**src/rtl/processor_stage2_if.sv**
```systemverilog
// Signal bundle between processor_stage2 and its neighbours (fetch, register
// file, data memory and stage3). The stage uses the slave view.
interface processor_stage2_if #(
    parameter int unsigned ADDR_SIZE = 18,
    parameter int unsigned WORD_SIZE = 18
);
    logic                 in_valid;
    logic [WORD_SIZE-1:0] in_code_word;
    logic [ADDR_SIZE-1:0] in_ip;
    logic                 stall;
    logic [2:0]           rf_read_addr0;
    logic [2:0]           rf_read_addr1;
    logic [WORD_SIZE-1:0] rf_read_data0;
    logic [WORD_SIZE-1:0] rf_read_data1;
    logic                 reg_write_enable;
    logic [2:0]           reg_write_addr;
    logic [WORD_SIZE-1:0] reg_write_data;
    logic                 call_performed;
    logic [ADDR_SIZE-1:0] mem_addr;
    logic                 mem_write_enable;
    logic [WORD_SIZE-1:0] mem_write_data;
    logic                 no_operation;
    logic [WORD_SIZE-1:0] alu_data0;
    logic [WORD_SIZE-1:0] alu_data1;
    logic [WORD_SIZE-1:0] data1_plus_imm8;
    logic [WORD_SIZE-1:0] code_word;
    logic [ADDR_SIZE-1:0] ip;
    logic [ADDR_SIZE-1:0] ip_plus_one;

    modport slave (
        input  in_valid, in_code_word, in_ip, stall, rf_read_data0, rf_read_data1,
               reg_write_enable, reg_write_addr, reg_write_data, call_performed,
        output rf_read_addr0, rf_read_addr1, mem_addr, mem_write_enable, mem_write_data,
               no_operation, alu_data0, alu_data1, data1_plus_imm8, code_word, ip,
               ip_plus_one
    );

    modport master (
        output in_valid, in_code_word, in_ip, stall, rf_read_data0, rf_read_data1,
               reg_write_enable, reg_write_addr, reg_write_data, call_performed,
        input  rf_read_addr0, rf_read_addr1, mem_addr, mem_write_enable, mem_write_data,
               no_operation, alu_data0, alu_data1, data1_plus_imm8, code_word, ip,
               ip_plus_one
    );
endinterface

```
**src/rtl/processor_stage2.sv**
```systemverilog
// Decode/operand stage: reads rx/ry with stage3 write-port forwarding, drives the
// data-memory address/write, and registers the operand bundle for stage3.
module processor_stage2 #(
    parameter int unsigned ADDR_SIZE = 18,
    parameter int unsigned WORD_SIZE = 18
) (
    input logic              clock,
    input logic              reset,
    processor_stage2_if.slave bus
);
    localparam logic [3:0] OP_REG_ADD_IMM8     = 4'h2;
    localparam logic [3:0] OP_LOAD_FROM_MEMORY = 4'h6;
    localparam logic [3:0] OP_WRITE_TO_MEMORY  = 4'h7;
    localparam logic [ADDR_SIZE-1:0] ONE_ADDR  = 1;

    logic [3:0]           opcode;
    logic [2:0]           rx;
    logic [2:0]           ry;
    logic [7:0]           imm8;
    logic [WORD_SIZE-1:0] imm_sext;
    logic [WORD_SIZE-1:0] op0;
    logic [WORD_SIZE-1:0] op1;
    logic [WORD_SIZE-1:0] sum;
    logic                 accept;

    logic                 no_operation_q;
    logic [WORD_SIZE-1:0] alu_data0_q;
    logic [WORD_SIZE-1:0] alu_data1_q;
    logic [WORD_SIZE-1:0] data1_plus_imm8_q;
    logic [WORD_SIZE-1:0] code_word_q;
    logic [ADDR_SIZE-1:0] ip_q;
    logic [ADDR_SIZE-1:0] ip_plus_one_q;

    assign opcode   = bus.in_code_word[17:14];
    assign rx       = bus.in_code_word[13:11];
    assign ry       = bus.in_code_word[10:8];
    assign imm8     = bus.in_code_word[7:0];
    assign imm_sext = {{(WORD_SIZE-8){imm8[7]}}, imm8};

    // Forward stage3's pending write, r0 included.
    assign op0 = (bus.reg_write_enable && bus.reg_write_addr == rx) ?
                 bus.reg_write_data : bus.rf_read_data0;
    assign op1 = (bus.reg_write_enable && bus.reg_write_addr == ry) ?
                 bus.reg_write_data : bus.rf_read_data1;
    assign sum = op1 + imm_sext;

    assign accept = bus.in_valid && !bus.stall && !bus.call_performed;

    assign bus.rf_read_addr0    = rx;
    assign bus.rf_read_addr1    = ry;
    assign bus.mem_addr         = sum[ADDR_SIZE-1:0];
    assign bus.mem_write_enable = accept && (opcode == OP_WRITE_TO_MEMORY);
    assign bus.mem_write_data   = op0;

    always_ff @(posedge clock or posedge reset) begin
        if (reset) begin
            no_operation_q    <= 1'b1;
            alu_data0_q       <= '0;
            alu_data1_q       <= '0;
            data1_plus_imm8_q <= '0;
            code_word_q       <= '0;
            ip_q              <= '0;
            ip_plus_one_q     <= '0;
        end else if (bus.call_performed) begin
            no_operation_q <= 1'b1;
        end else if (bus.stall) begin
            no_operation_q <= no_operation_q;
        end else if (!bus.in_valid) begin
            no_operation_q <= 1'b1;
        end else begin
            no_operation_q    <= 1'b0;
            alu_data0_q       <= op0;
            alu_data1_q       <= op1;
            data1_plus_imm8_q <= sum;
            code_word_q       <= bus.in_code_word;
            ip_q              <= bus.in_ip;
            ip_plus_one_q     <= bus.in_ip + ONE_ADDR;
        end
    end

    assign bus.no_operation    = no_operation_q;
    assign bus.alu_data0       = alu_data0_q;
    assign bus.alu_data1       = alu_data1_q;
    assign bus.data1_plus_imm8 = data1_plus_imm8_q;
    assign bus.code_word       = code_word_q;
    assign bus.ip              = ip_q;
    assign bus.ip_plus_one     = ip_plus_one_q;
endmodule
```
**src/flat_wrapper.sv**
```systemverilog
// flat-port wrapper written by rule: the top's interface ports become plain ports
module processor_stage2_flat 
#(
    parameter int unsigned ADDR_SIZE = 18,
    parameter int unsigned WORD_SIZE = 18
)
  (clock, reset, bus_in_valid, bus_in_code_word, bus_in_ip, bus_stall, bus_rf_read_data0, bus_rf_read_data1, bus_reg_write_enable, bus_reg_write_addr, bus_reg_write_data, bus_call_performed, bus_rf_read_addr0, bus_rf_read_addr1, bus_mem_addr, bus_mem_write_enable, bus_mem_write_data, bus_no_operation, bus_alu_data0, bus_alu_data1, bus_data1_plus_imm8, bus_code_word, bus_ip, bus_ip_plus_one);
  processor_stage2_if #(.ADDR_SIZE(ADDR_SIZE), .WORD_SIZE(WORD_SIZE)) bus_i ();
  input logic clock;
  input logic reset;
  input wire logic [$bits(bus_i.in_valid)-1:0] bus_in_valid;
  input wire logic [$bits(bus_i.in_code_word)-1:0] bus_in_code_word;
  input wire logic [$bits(bus_i.in_ip)-1:0] bus_in_ip;
  input wire logic [$bits(bus_i.stall)-1:0] bus_stall;
  input wire logic [$bits(bus_i.rf_read_data0)-1:0] bus_rf_read_data0;
  input wire logic [$bits(bus_i.rf_read_data1)-1:0] bus_rf_read_data1;
  input wire logic [$bits(bus_i.reg_write_enable)-1:0] bus_reg_write_enable;
  input wire logic [$bits(bus_i.reg_write_addr)-1:0] bus_reg_write_addr;
  input wire logic [$bits(bus_i.reg_write_data)-1:0] bus_reg_write_data;
  input wire logic [$bits(bus_i.call_performed)-1:0] bus_call_performed;
  output wire logic [$bits(bus_i.rf_read_addr0)-1:0] bus_rf_read_addr0;
  output wire logic [$bits(bus_i.rf_read_addr1)-1:0] bus_rf_read_addr1;
  output wire logic [$bits(bus_i.mem_addr)-1:0] bus_mem_addr;
  output wire logic [$bits(bus_i.mem_write_enable)-1:0] bus_mem_write_enable;
  output wire logic [$bits(bus_i.mem_write_data)-1:0] bus_mem_write_data;
  output wire logic [$bits(bus_i.no_operation)-1:0] bus_no_operation;
  output wire logic [$bits(bus_i.alu_data0)-1:0] bus_alu_data0;
  output wire logic [$bits(bus_i.alu_data1)-1:0] bus_alu_data1;
  output wire logic [$bits(bus_i.data1_plus_imm8)-1:0] bus_data1_plus_imm8;
  output wire logic [$bits(bus_i.code_word)-1:0] bus_code_word;
  output wire logic [$bits(bus_i.ip)-1:0] bus_ip;
  output wire logic [$bits(bus_i.ip_plus_one)-1:0] bus_ip_plus_one;
  assign bus_i.in_valid = bus_in_valid;
  assign bus_i.in_code_word = bus_in_code_word;
  assign bus_i.in_ip = bus_in_ip;
  assign bus_i.stall = bus_stall;
  assign bus_i.rf_read_data0 = bus_rf_read_data0;
  assign bus_i.rf_read_data1 = bus_rf_read_data1;
  assign bus_i.reg_write_enable = bus_reg_write_enable;
  assign bus_i.reg_write_addr = bus_reg_write_addr;
  assign bus_i.reg_write_data = bus_reg_write_data;
  assign bus_i.call_performed = bus_call_performed;
  assign bus_rf_read_addr0 = bus_i.rf_read_addr0;
  assign bus_rf_read_addr1 = bus_i.rf_read_addr1;
  assign bus_mem_addr = bus_i.mem_addr;
  assign bus_mem_write_enable = bus_i.mem_write_enable;
  assign bus_mem_write_data = bus_i.mem_write_data;
  assign bus_no_operation = bus_i.no_operation;
  assign bus_alu_data0 = bus_i.alu_data0;
  assign bus_alu_data1 = bus_i.alu_data1;
  assign bus_data1_plus_imm8 = bus_i.data1_plus_imm8;
  assign bus_code_word = bus_i.code_word;
  assign bus_ip = bus_i.ip;
  assign bus_ip_plus_one = bus_i.ip_plus_one;
  processor_stage2 #(.ADDR_SIZE(ADDR_SIZE), .WORD_SIZE(WORD_SIZE)) u_core (.clock(clock), .reset(reset), .bus(bus_i));
endmodule
```
**config.mk**
```make
export PLATFORM = ihp-sg13g2
export DESIGN_NAME = processor_stage2_flat
export DESIGN_NICKNAME = d
export VERILOG_FILES = /design/src/rtl/processor_stage2_if.sv /design/src/rtl/processor_stage2.sv /design/src/flat_wrapper.sv
export SDC_FILE = /design/constraint.sdc
export NUM_CORES = 1
export LEC_CHECK = 0
export ABC_AREA = 1
export BUFFER_PORTS_ARGS = -buffer_cell sg13g2_buf_2
export CAP_MARGIN = 30
export CORE_MARGIN = 22
export CORE_UTILIZATION = 45
export DETAILED_ROUTE_END_ITERATION = 8
export GPL_TIMING_DRIVEN = 0
export PLACE_DENSITY_LB_ADDON = 0.25
export SYNTH_ARGS = -nofsm -noshare
export SYNTH_HDL_FRONTEND = slang
export SYNTH_SLANG_ARGS = --single-unit
```
**constraint.sdc**
```tcl
create_clock -name clock -period 2.6 [get_ports clock]
set_input_delay 0.39 -clock clock [delete_from_list [all_inputs] [get_ports clock]]
set_output_delay 0.39 -clock clock [all_outputs]
set_load 0.01 [all_outputs]
```
## After elaboration in Yosys (flattened, before gate mapping)

Cells that the tools add are included.

| word-level totals | value |
|---|---|
| logic and storage cells | 28 |
| output and inout port bits | 152 |
| input bits | 99 |
| bits in registers | 109 |

| operators by class | value |
|---|---|
| add/subtract/negate cells | 2 |
| muxes and demuxes | 5 |
| bitwise logic cells | 2 |
| reduce and logical (&&, ||, !) cells | 8 |
| eq/ne operators | 4 |

Operators by type and width:

| kind | count |
|---|---|
| 18-bit two-way mux | 2 |
| 18-bit by 1-bit adder with 18-bit output (second input constant) | 1 |
| 18-bit adder | 1 |
| 3-bit equality test | 2 |
| 1-bit logical AND | 5 |
| 4-bit by 3-bit equality test with 1-bit output (second input constant) | 1 |
| 1-bit two-way mux | 3 |
| 3-bit AND reduction | 1 |
| 1-bit logical NOT | 2 |
| 2-bit by 1-bit inequality test with 1-bit output (second input constant) | 1 |
| 1-bit NOT | 2 |

## Logic depth before layout (Yosys ltp)

Gate-level depths: netlist of the first run.

| depth | value |
|---|---|
| word-level depth | 4 |
| gate-level depth with buffers | 26 |
| depth with buffers taken out | 26 |

## Worst setup path before layout of the first run

No wires, ideal clock.

| path | value |
|---|---|
| path kind | input port to output port |
| start point | input port bus_in_code_word[10] |
| end point | output port bus_mem_addr[17] |
| arrival | 1.958 ns |
| buffers on the path | 0 |
| slack | 0.252 ns |
| stages on the path | 22 |
| data required time | 2.210 ns |
| cell sequence | xor2_1 > nor2b_2 > nand2_2 > nand2b_2 > nand3_1 > o21ai_1 > nand2_2 > nand2_2 > nand2_2 > nand2_2 > nand3_1 > nand2_1 > nand4_1 > nand2_2 > nand4_1 > nand2_2 > nand2_2 > nand2_2 > nand3_1 > nand2_1 > nand2_2 > and2_1 |

| between the ends | value |
|---|---|
| longest elaborated chain between the ends | 4 |

RTL lines:

| what | RTL line | text |
|---|---|---|
| from (decl) | flat_wrapper.sv:12 | `input wire logic [$bits(bus_i.in_code_word)-1:0] bus_in_code_word;` |
| 3-bit equality test | processor_stage2.sv:43 | `assign op1 = (bus.reg_write_enable && bus.reg_write_addr == ry) ?` |
| 1-bit logical AND | processor_stage2.sv:43 |  |
| 18-bit two-way mux | processor_stage2.sv:43 |  |
| 18-bit adder | processor_stage2.sv:45 | `assign sum = op1 + imm_sext;` |
| to (decl) | flat_wrapper.sv:23 | `output wire logic [$bits(bus_i.mem_addr)-1:0] bus_mem_addr;` |

No other way between the ends.

## Worst setup path in the final report of the first run

| path | value |
|---|---|
| start point | input port bus_in_code_word[10] |
| end point | output port bus_mem_addr[4] |

The elaborated chain is that of the path after synthesis.

==> impl_metrics.prom, run 1 <==
# TYPE chip_impl_metric gauge
chip_impl_metric{name="post_synthesis_instance_area",unit="um^2"} 10110
chip_impl_metric{name="leakage",unit="nW"} 592.5
chip_impl_metric{name="initial_core_utilization",unit="%"} 45.78
chip_impl_metric{name="final_max_slew_viol_count",unit=""} 0
chip_impl_metric{name="top_ports",unit=""} 251
chip_impl_metric{name="fin_crit",unit="ns"} 2.756
chip_impl_metric{name="core-area",unit="um^2"} 22080
chip_impl_metric{name="grt_pass1_vias",unit=""} 5746
chip_impl_metric{name="totalNegativeSetupSlack",unit="ns"} -1.114
chip_impl_metric{name="nNetsFinal",unit=""} 1104
chip_impl_metric{name="dr.pass1.iters",unit=""} 4
chip_impl_metric{name="number_of_remaining_drc_errors",unit=""} 0
chip_impl_metric{name="gr-usage-all-layers",unit="%"} 10.46
chip_impl_metric{name="syn-num-nets",unit=""} 715
chip_impl_info{name="crit_family",value="buffers and inverters"} 1
chip_impl_info{name="timing.critical_path.from_type",value="primary input"} 1
chip_impl_metric{name="tritoncts_num_sinks",unit=""} 109
chip_impl_metric{name="grt_first_pass_wirelength",unit="mm"} 42.65
chip_impl_metric{name="drt_first_iter_violations",unit=""} 308
chip_impl_metric{name="combPwrFrac",unit="%"} 20.5
chip_impl_metric{name="largest_net_degree_at_the_start_of_global_routing",unit=""} 17
chip_impl_metric{name="avgSynthCellArea",unit="um^2"} 16.41
chip_impl_metric{name="detailed_place_hpwl",unit="mm"} 23.96
chip_impl_metric{name="critical_path.max_stage_delay",unit="ns"} 0.12
chip_impl_metric{name="p_int",unit="mW"} 4.106
chip_impl_info{name="outcome",value="finished with violations"} 1
chip_impl_metric{name="buf_inv_on_cp",unit=""} 18
chip_impl_info{name="crit_reg_reg_startpoint",value="u_core.bus.ip[3]$_DFFE_PP0P_"} 1
chip_impl_metric{name="grt_overflow_total",unit=""} 0
chip_impl_info{name="setup.worst_path.end_class",value="output port"} 1
chip_impl_info{name="mostFrequentLayoutCell",value="sg13g2_buf_2"} 1
chip_impl_metric{name="seq_power_share",unit="%"} 52.6
chip_impl_metric{name="ys_seq_elements",unit=""} 109
chip_impl_info{name="tritoncts",value="done"} 1
chip_impl_info{name="clock-root-buffer",value="sg13g2_buf_8"} 1
chip_impl_info{name="critPathMostFrequentCell",value="sg13g2_buf_1"} 1
chip_impl_metric{name="h-tree-depth",unit=""} 4
chip_impl_info{name="rsz0062_at_grt",value="yes"} 1
chip_impl_metric{name="timing.final.ws_setup",unit="ns"} -0.1561
chip_impl_metric{name="final-hold-violation-count",unit=""} 0
chip_impl_metric{name="die_outline_area",unit="um^2"} 37590
chip_impl_metric{name="clk-insertion-delay-late",unit="ns"} 0.30
chip_impl_metric{name="ant_nets",unit=""} 0
chip_impl_metric{name="nWellTaps",unit=""} 0
chip_impl_metric{name="crit_arrival",unit="ns"} 2.37
chip_impl_metric{name="report.final.setup_viol",unit=""} 10
chip_impl_metric{name="tightestPinTransition",unit="ns"} 0.3383
chip_impl_metric{name="cts_buffers",unit=""} 17
chip_impl_metric{name="achievable-frequency",unit="MHz"} 362.8
chip_impl_info{name="timing.hold.worst.class",value="primary input to flip-flop"} 1
chip_impl_metric{name="place.gp.congestion",unit=""} 0.6067
chip_impl_metric{name="final_layout_size_suffix_gt1_share",unit="%"} 33.50
chip_impl_metric{name="ys.warnings.count",unit=""} 1
chip_impl_metric{name="n_antenna_cell",unit=""} 0
chip_impl_metric{name="core.rowCount",unit=""} 39
chip_impl_metric{name="post_drt_via_cell_ratio",unit=""} 5.450
chip_impl_metric{name="final_core_utilization",unit="%"} 64.73
chip_impl_metric{name="power.share.clock",unit="%"} 26.9
chip_impl_info{name="hp-start",value="bus_in_code_word[9]"} 1
chip_impl_metric{name="wl_per_cell",unit="um"} 29.74
chip_impl_metric{name="cp.required",unit="ns"} 2.21
chip_impl_metric{name="detailroute.via_count",unit=""} 5483
chip_impl_metric{name="synthDistinctLibCells",unit=""} 29
chip_impl_metric{name="number_of_buffers_between_clock_root_and_the_deepest_sink",unit=""} 2
chip_impl_info{name="violations",value="max-fanout violations, negative setup slack"} 1
chip_impl_metric{name="maxCapViolCount",unit=""} 0
chip_impl_info{name="timing.critical_path.slowest_stage_cell",value="sg13g2_buf_2"} 1
chip_impl_metric{name="fanout_violations",unit=""} 1
chip_impl_metric{name="clk_transition_reported_paths",unit="ns"} 0.03
chip_impl_metric{name="vdd_ir_drop_max",unit="V"} 0.003114
chip_impl_metric{name="area_growth_syn_to_layout",unit="%"} 41.37
chip_impl_metric{name="power-per-cell-area",unit="nW/um^2"} 367.2
chip_impl_metric{name="placement.io_buffers",unit=""} 250
chip_impl_metric{name="switching_share_of_total_power",unit="%"} 21.74
chip_impl_metric{name="chipHeight",unit="um"} 193.9
chip_impl_metric{name="crit_path_max_fanout",unit=""} 8
chip_impl_metric{name="max_slew_headroom",unit="%"} 86.51
chip_impl_metric{name="final.period_utilization",unit="%"} 106.0
chip_impl_metric{name="die_width",unit="um"} 193.9
chip_impl_info{name="crit_path_start",value="bus_in_code_word[10]"} 1
chip_impl_info{name="mostFrequentLayoutCells",value="sg13g2_buf_2 (252), sg13g2_buf_1 (140), sg13g2_dfrbpq_1 (109), sg13g2_nand2_1 (76), sg13g2_nor2_1 (66)"} 1
chip_impl_metric{name="timing.clock.skew",unit="ns"} 0
chip_impl_metric{name="register_area_share_after_synthesis",unit="%"} 52.83
chip_impl_metric{name="number_of_antenna_violations_at_the_first_check_in_global_routing",unit=""} 0
chip_impl_metric{name="totalWireLength",unit="mm"} 29.91
chip_impl_info{name="worstSetupPathType",value="primary input to output port"} 1
chip_impl_metric{name="power.net_switching",unit="mW"} 1.141
chip_impl_metric{name="post_synth_inst_count",unit=""} 616
-- cells by family after synthesis --
kind of cell              synth area share, %
xor gates and xnor gates                5.170
buffers and inverters                   6.408
DFF                                     52.83
muxes                                   8.257
AOI/OAI and AO/OA                       9.908
and+or+nand+nor                         17.43
-- power by group through the flow --
stage,clock network [mW],logic (mW),registers [mW]
3_3_place_gp,0,0.958,2.79
5_1_grt,1.48,1.17,2.78
3_5_place_dp,0,0.992,2.77
2_1_floorplan,0,0.392,2.84
4_1_cts,1.43,1.04,2.76
6_report,1.41,1.07,2.76
-- cell usage after synthesis, drive strengths merged --
cell type	number	area share [%]
a22oi	1	0.11
buf	34	2.6
and2	3	0.27
nor2	77	5.7
nand3	16	1.4
a21oi	46	4.3
nand4	2	0.22
nor3	4	0.50
inv	68	3.8
nand2b	6	0.59
dfrbpq	109	53
o21ai	58	5.2
nor4	1	0.11
nor2b	8	0.75
xnor2	27	3.9
mux2	46	8.3
nand3b	1	0.13
xor2	9	1.3
a21o	2	0.25
nand2	98	7.7
-- worst min-delay path, delay by kind of cell --
| kind | cells | cell delay, ns |
|---|---|---|
| buf+inv | 2 | 0.09 |
| compound gates | 1 | 0.05 |
-- layout make-up --
class | count | area (um^2)
buffer | 34 | 274.0
clock buffer | 17 | 749.3
clock inverter | 3 | 16.33
fill | 1134 | 7787
inverter | 68 | 388.3
multi-input combinational | 405 | 4186
sequential | 109 | 5340
timing repair buffer | 370 | 3337
-- routing by layer --
layer	global-route usage (%)	vias up	share of wire, %	wire [um]
Metal1	-	2847	-	-
Metal2	24.92	2546	51	15250
Metal3	17.57	88	47	14060
Metal4	0.1816	2	2.0	604
Metal5	0	-	0.0067	2
-- stage by stage --
step	power, mW	setup slack, ns	cell area (um^2)	hold WS [ns]	cells
2_1_floorplan	3.233	0.1302	10110	0.2908	616
3_3_place_gp	3.745	-0.7226	12380	0.2772	866
3_5_place_dp	3.765	-0.3266	12710	0.2820	912
4_1_cts	5.229	-0.05517	14040	0.2579	983
5_1_grt	5.441	-0.3022	14290	0.2473	1006
6_report	5.247	-0.1561	14290	0.2581	1006
-- registers in the layout, summed over array words and instances, names as in the netlist --
signal and cells:
u_core.bus.ip_plus_one 18, u_core.bus.ip 18, u_core.bus.no_operation 1, u_core.bus.data1_plus_imm8 18, u_core.bus.alu_data1 18, u_core.bus.code_word 18
u_core.bus.alu_data0 18
-- what timing repair did --
item                       4_1_cts  5_1_grt
hold buffers                     0        0
setup buffers                   51       26
pin swaps                       16       12
gates resized for setup         26       13
setup endpoints to repair        8       10
-- worst paths after layout --
kind	to	slack, ns	cells after the start
setup reg to reg	u_core.bus.ip[3]$_DFFE_PP0P_	2.14	2
min in group asynchronous	u_core.bus.ip[0]$_DFFE_PP0P_	0.50	3
hold / removal	u_core.bus.code_word[9]$_DFFE_PP0P_	0.26	3
hold reg to reg	u_core.bus.code_word[9]$_DFFE_PP0P_	0.29	2
max in group asynchronous	u_core.bus.ip_plus_one[10]$_DFFE_PP0P_	1.32	6
setup / recovery	bus_mem_addr[4]	-0.16	26
No activity file was read; power rests on OpenSTA's default activity.
==> inputs of run 2 (changes only) <==
Clock period 2.6 ns to 2.4 ns, I/O delays scaled along.
==> impl_metrics.prom, run 2 (same netlist as run 1, synthesis figures left out) <==
# TYPE chip_impl_metric gauge
chip_impl_info{name="outcome",value="finished with violations"} 1
chip_impl_info{name="violations",value="max-fanout violations, negative setup slack"} 1
chip_impl_metric{name="vdd_ir_drop_max",unit="V"} 0.01318
chip_impl_metric{name="placed_cell_area",unit="um^2"} 12710
chip_impl_metric{name="die_width",unit="um"} 193.9
chip_impl_metric{name="tritoncts_num_sinks",unit=""} 109
chip_impl_metric{name="cts_buffers",unit=""} 17
chip_impl_metric{name="grt_first_pass_wirelength",unit="mm"} 44.98
chip_impl_metric{name="switching_share_of_total_power",unit="%"} 21.90
chip_impl_metric{name="p_int",unit="mW"} 4.456
chip_impl_metric{name="chipHeight",unit="um"} 193.9
chip_impl_metric{name="post_layout_nonfiller_instances",unit=""} 1022
chip_impl_metric{name="dr.pass1.iters",unit=""} 4
chip_impl_metric{name="power.share.clock",unit="%"} 26.8
chip_impl_metric{name="ant_nets",unit=""} 0
chip_impl_metric{name="grt_pass1_vias",unit=""} 6078
chip_impl_metric{name="gr-usage-all-layers",unit="%"} 11.01
chip_impl_metric{name="core.rowCount",unit=""} 39
chip_impl_info{name="timing.hold.worst.class",value="primary input to flip-flop"} 1
chip_impl_metric{name="nWellTaps",unit=""} 0
chip_impl_metric{name="fillCellCount",unit=""} 1139
chip_impl_metric{name="clk-insertion-delay-late",unit="ns"} 0.29
chip_impl_metric{name="nNetsFinal",unit=""} 1120
chip_impl_metric{name="postCtsHoldBufs",unit=""} 0
chip_impl_metric{name="fin_worst_hold_slack",unit="ns"} 0.2457
chip_impl_metric{name="number_of_remaining_drc_errors",unit=""} 0
chip_impl_metric{name="numPlacedInstances",unit=""} 912
chip_impl_metric{name="post_drt_via_cell_ratio",unit=""} 5.402
chip_impl_metric{name="crit_arrival",unit="ns"} 2.35
chip_impl_metric{name="wl_per_cell",unit="um"} 29.74
chip_impl_metric{name="n_antenna_cell",unit=""} 0
chip_impl_metric{name="detailroute.via_count",unit=""} 5521
chip_impl_metric{name="combPwrFrac",unit="%"} 20.7
chip_impl_metric{name="largest_net_degree_at_the_start_of_global_routing",unit=""} 17
chip_impl_metric{name="maxCapViolCount",unit=""} 0
chip_impl_metric{name="seqCellArea",unit="um^2"} 5340
chip_impl_metric{name="cp.required",unit="ns"} 2.04
chip_impl_info{name="timing.critical_path.from_type",value="primary input"} 1
chip_impl_info{name="worstSetupPathType",value="primary input to output port"} 1
chip_impl_metric{name="totalWireLength",unit="mm"} 30.40
chip_impl_metric{name="timing.final.ws_setup",unit="ns"} -0.3132
chip_impl_metric{name="top_ports",unit=""} 251
chip_impl_metric{name="seq_power_share",unit="%"} 52.4
chip_impl_info{name="globalRoute.busiestLayer",value="Metal2"} 1
chip_impl_metric{name="placement.io_buffers",unit=""} 250
chip_impl_metric{name="power.net_switching",unit="mW"} 1.250
chip_impl_metric{name="final_core_utilization",unit="%"} 65.07
chip_impl_metric{name="initial_core_utilization",unit="%"} 45.78
chip_impl_metric{name="final-hold-violation-count",unit=""} 0
chip_impl_metric{name="final_layout_size_suffix_gt1_share",unit="%"} 33.37
chip_impl_metric{name="final_max_slew_viol_count",unit=""} 0
chip_impl_metric{name="max_slew_headroom",unit="%"} 86.50
chip_impl_metric{name="timing.clock.skew",unit="ns"} 0
chip_impl_metric{name="final.period_utilization",unit="%"} 113.1
chip_impl_metric{name="fin_crit",unit="ns"} 2.713
chip_impl_metric{name="clk_transition_reported_paths",unit="ns"} 0.03
chip_impl_info{name="rsz0062_at_grt",value="yes"} 1
chip_impl_metric{name="h-tree-depth",unit=""} 4
chip_impl_info{name="tritoncts",value="done"} 1
chip_impl_info{name="mostFrequentLayoutCell",value="sg13g2_buf_2"} 1
chip_impl_metric{name="area_growth_syn_to_layout",unit="%"} 42.13
chip_impl_metric{name="number_of_antenna_violations_at_the_first_check_in_global_routing",unit=""} 0
chip_impl_metric{name="die_outline_area",unit="um^2"} 37590
chip_impl_info{name="setup.worst_path.end_class",value="output port"} 1
chip_impl_metric{name="reg2reg_setup_slack",unit="ns"} 1.83
chip_impl_metric{name="achievable-frequency",unit="MHz"} 368.6
chip_impl_metric{name="core-area",unit="um^2"} 22080
chip_impl_metric{name="globalRoutemetal4Util",unit="%"} 0.6417
chip_impl_metric{name="gr-usage-metal2",unit="%"} 26.24
chip_impl_metric{name="fanout_violations",unit=""} 1
chip_impl_metric{name="power-per-cell-area",unit="nW/um^2"} 397.2
chip_impl_metric{name="number_of_buffers_between_clock_root_and_the_deepest_sink",unit=""} 2
chip_impl_metric{name="detailed_place_hpwl",unit="mm"} 23.88
chip_impl_info{name="clock-root-buffer",value="sg13g2_buf_8"} 1
chip_impl_metric{name="grt_use_metal3",unit="%"} 18.11
chip_impl_metric{name="crit_path_max_fanout",unit=""} 3
chip_impl_metric{name="tightestPinTransition",unit="ns"} 0.3385
chip_impl_metric{name="multi_input_comb_area",unit="um^2"} 4177
chip_impl_metric{name="place.gp.congestion",unit=""} 0.6088
chip_impl_metric{name="report.final.setup_viol",unit=""} 13
chip_impl_metric{name="grt_overflow_total",unit=""} 0
chip_impl_metric{name="design_area",unit="um^2"} 14370
chip_impl_info{name="mostFrequentLayoutCells",value="sg13g2_buf_2 (259), sg13g2_buf_1 (151), sg13g2_dfrbpq_1 (109), sg13g2_nand2_1 (74), sg13g2_nor2_1 (67)"} 1
chip_impl_metric{name="drt_first_iter_violations",unit=""} 278
chip_impl_metric{name="leakage",unit="nW"} 585.5
-- run 2: changes by cell type in the layout (fill, tap and decap cells not counted), moves of 2 or more --
cell	previous run	this run
sg13g2_a21oi_1	37	39
sg13g2_buf_1	140	151
sg13g2_nand2_1	76	74
sg13g2_buf_2	252	259
sg13g2_buf_8	9	6
sg13g2_inv_2	7	9
sg13g2_a21oi_2	9	7
sg13g2_nand2_2	22	24
-- run 2: power groups by stage --
| stage | clock network [mW] | registers [mW] | logic (mW) |
|---|---|---|---|
| after global placement | 0 | 3.00 | 1.04 |
| final | 1.53 | 2.99 | 1.18 |
| after CTS | 1.55 | 2.99 | 1.18 |
| after global routing | 1.60 | 3.02 | 1.29 |
| after floorplan | 0 | 3.07 | 0.424 |
| after detailed placement | 0 | 3.00 | 1.07 |
-- run 2: layout make-up --
type / count / share of cell area (%)
Sequential cell: 109 / 37.17
Multi-Input combinational cell: 405 / 29.07
Timing Repair Buffer: 386 / 23.83
Clock buffer: 17 / 5.216
Inverter: 68 / 2.690
Buffer: 34 / 1.907
Clock inverter: 3 / 0.1137
-- run 2: worst max-delay path, cell delays in order --
cell	delay, ns
sg13g2_buf_16	0.06
sg13g2_xor2_1	0.11
sg13g2_nor2_2	0.07
sg13g2_buf_1	0.09
sg13g2_nand3_1	0.10
sg13g2_nand2_2	0.07
sg13g2_nor2_2	0.04
sg13g2_o21ai_1	0.14
sg13g2_buf_1	0.12
sg13g2_nand2_2	0.05
sg13g2_nand2_2	0.05
sg13g2_nand2_2	0.05
sg13g2_nand2_2	0.04
sg13g2_nand3_1	0.09
sg13g2_nand2_2	0.06
sg13g2_nand4_1	0.12
sg13g2_nand2_2	0.07
sg13g2_nand4_1	0.13
sg13g2_nand2_2	0.07
sg13g2_nand2_2	0.05
sg13g2_nand2_2	0.04
sg13g2_nand3_1	0.10
sg13g2_nand2_1	0.07
sg13g2_nand2_2	0.05
sg13g2_and2_1	0.07
sg13g2_buf_2	0.09
-- run 2: what timing repair did --
action                     4_1_cts  5_1_grt
setup buffers                  116       27
hold endpoints to repair         0        0
pin swaps                       15       19
setup endpoints to repair        9       18
resized for setup               24       18
-- run 2: path summary, 6_finish.rpt --
check                                                    start  cells past startpoint                                         to
max                                      bus_reg_write_addr[0]                     26                           bus_mem_addr[17]
min                                        bus_in_code_word[9]                      3        u_core.bus.code_word[9]$_DFFE_PP0P_
max reg2reg                u_core.bus.alu_data1[2]$_DFFE_PP0P_                      2        u_core.bus.alu_data1[2]$_DFFE_PP0P_
min reg2reg                       u_core.bus.ip[5]$_DFFE_PP0P_                      2               u_core.bus.ip[5]$_DFFE_PP0P_
max in group asynchronous                                reset                      6     u_core.bus.ip_plus_one[16]$_DFFE_PP0P_
min in group asynchronous                                reset                      3  u_core.bus.data1_plus_imm8[1]$_DFFE_PP0P_
-- run 2: routing by layer --
layer	part of all wire, %	routed length, um
Metal4	2.6	791
Metal3	47	14200
Metal2	51	15410
Metal5	0	0
-- run 2: through the flow --
step | power (mW) | setup WS, ns | setup TNS, ns
3_3_place_gp | 4.043 | -0.3282 | -1.647
6_report | 5.706 | -0.3132 | -2.105
3_5_place_dp | 4.077 | -0.4352 | -2.799
5_1_grt | 5.913 | -0.4523 | -4.000
4_1_cts | 5.720 | -0.2017 | -2.116
2_1_floorplan | 3.493 | 0.1117 | 0
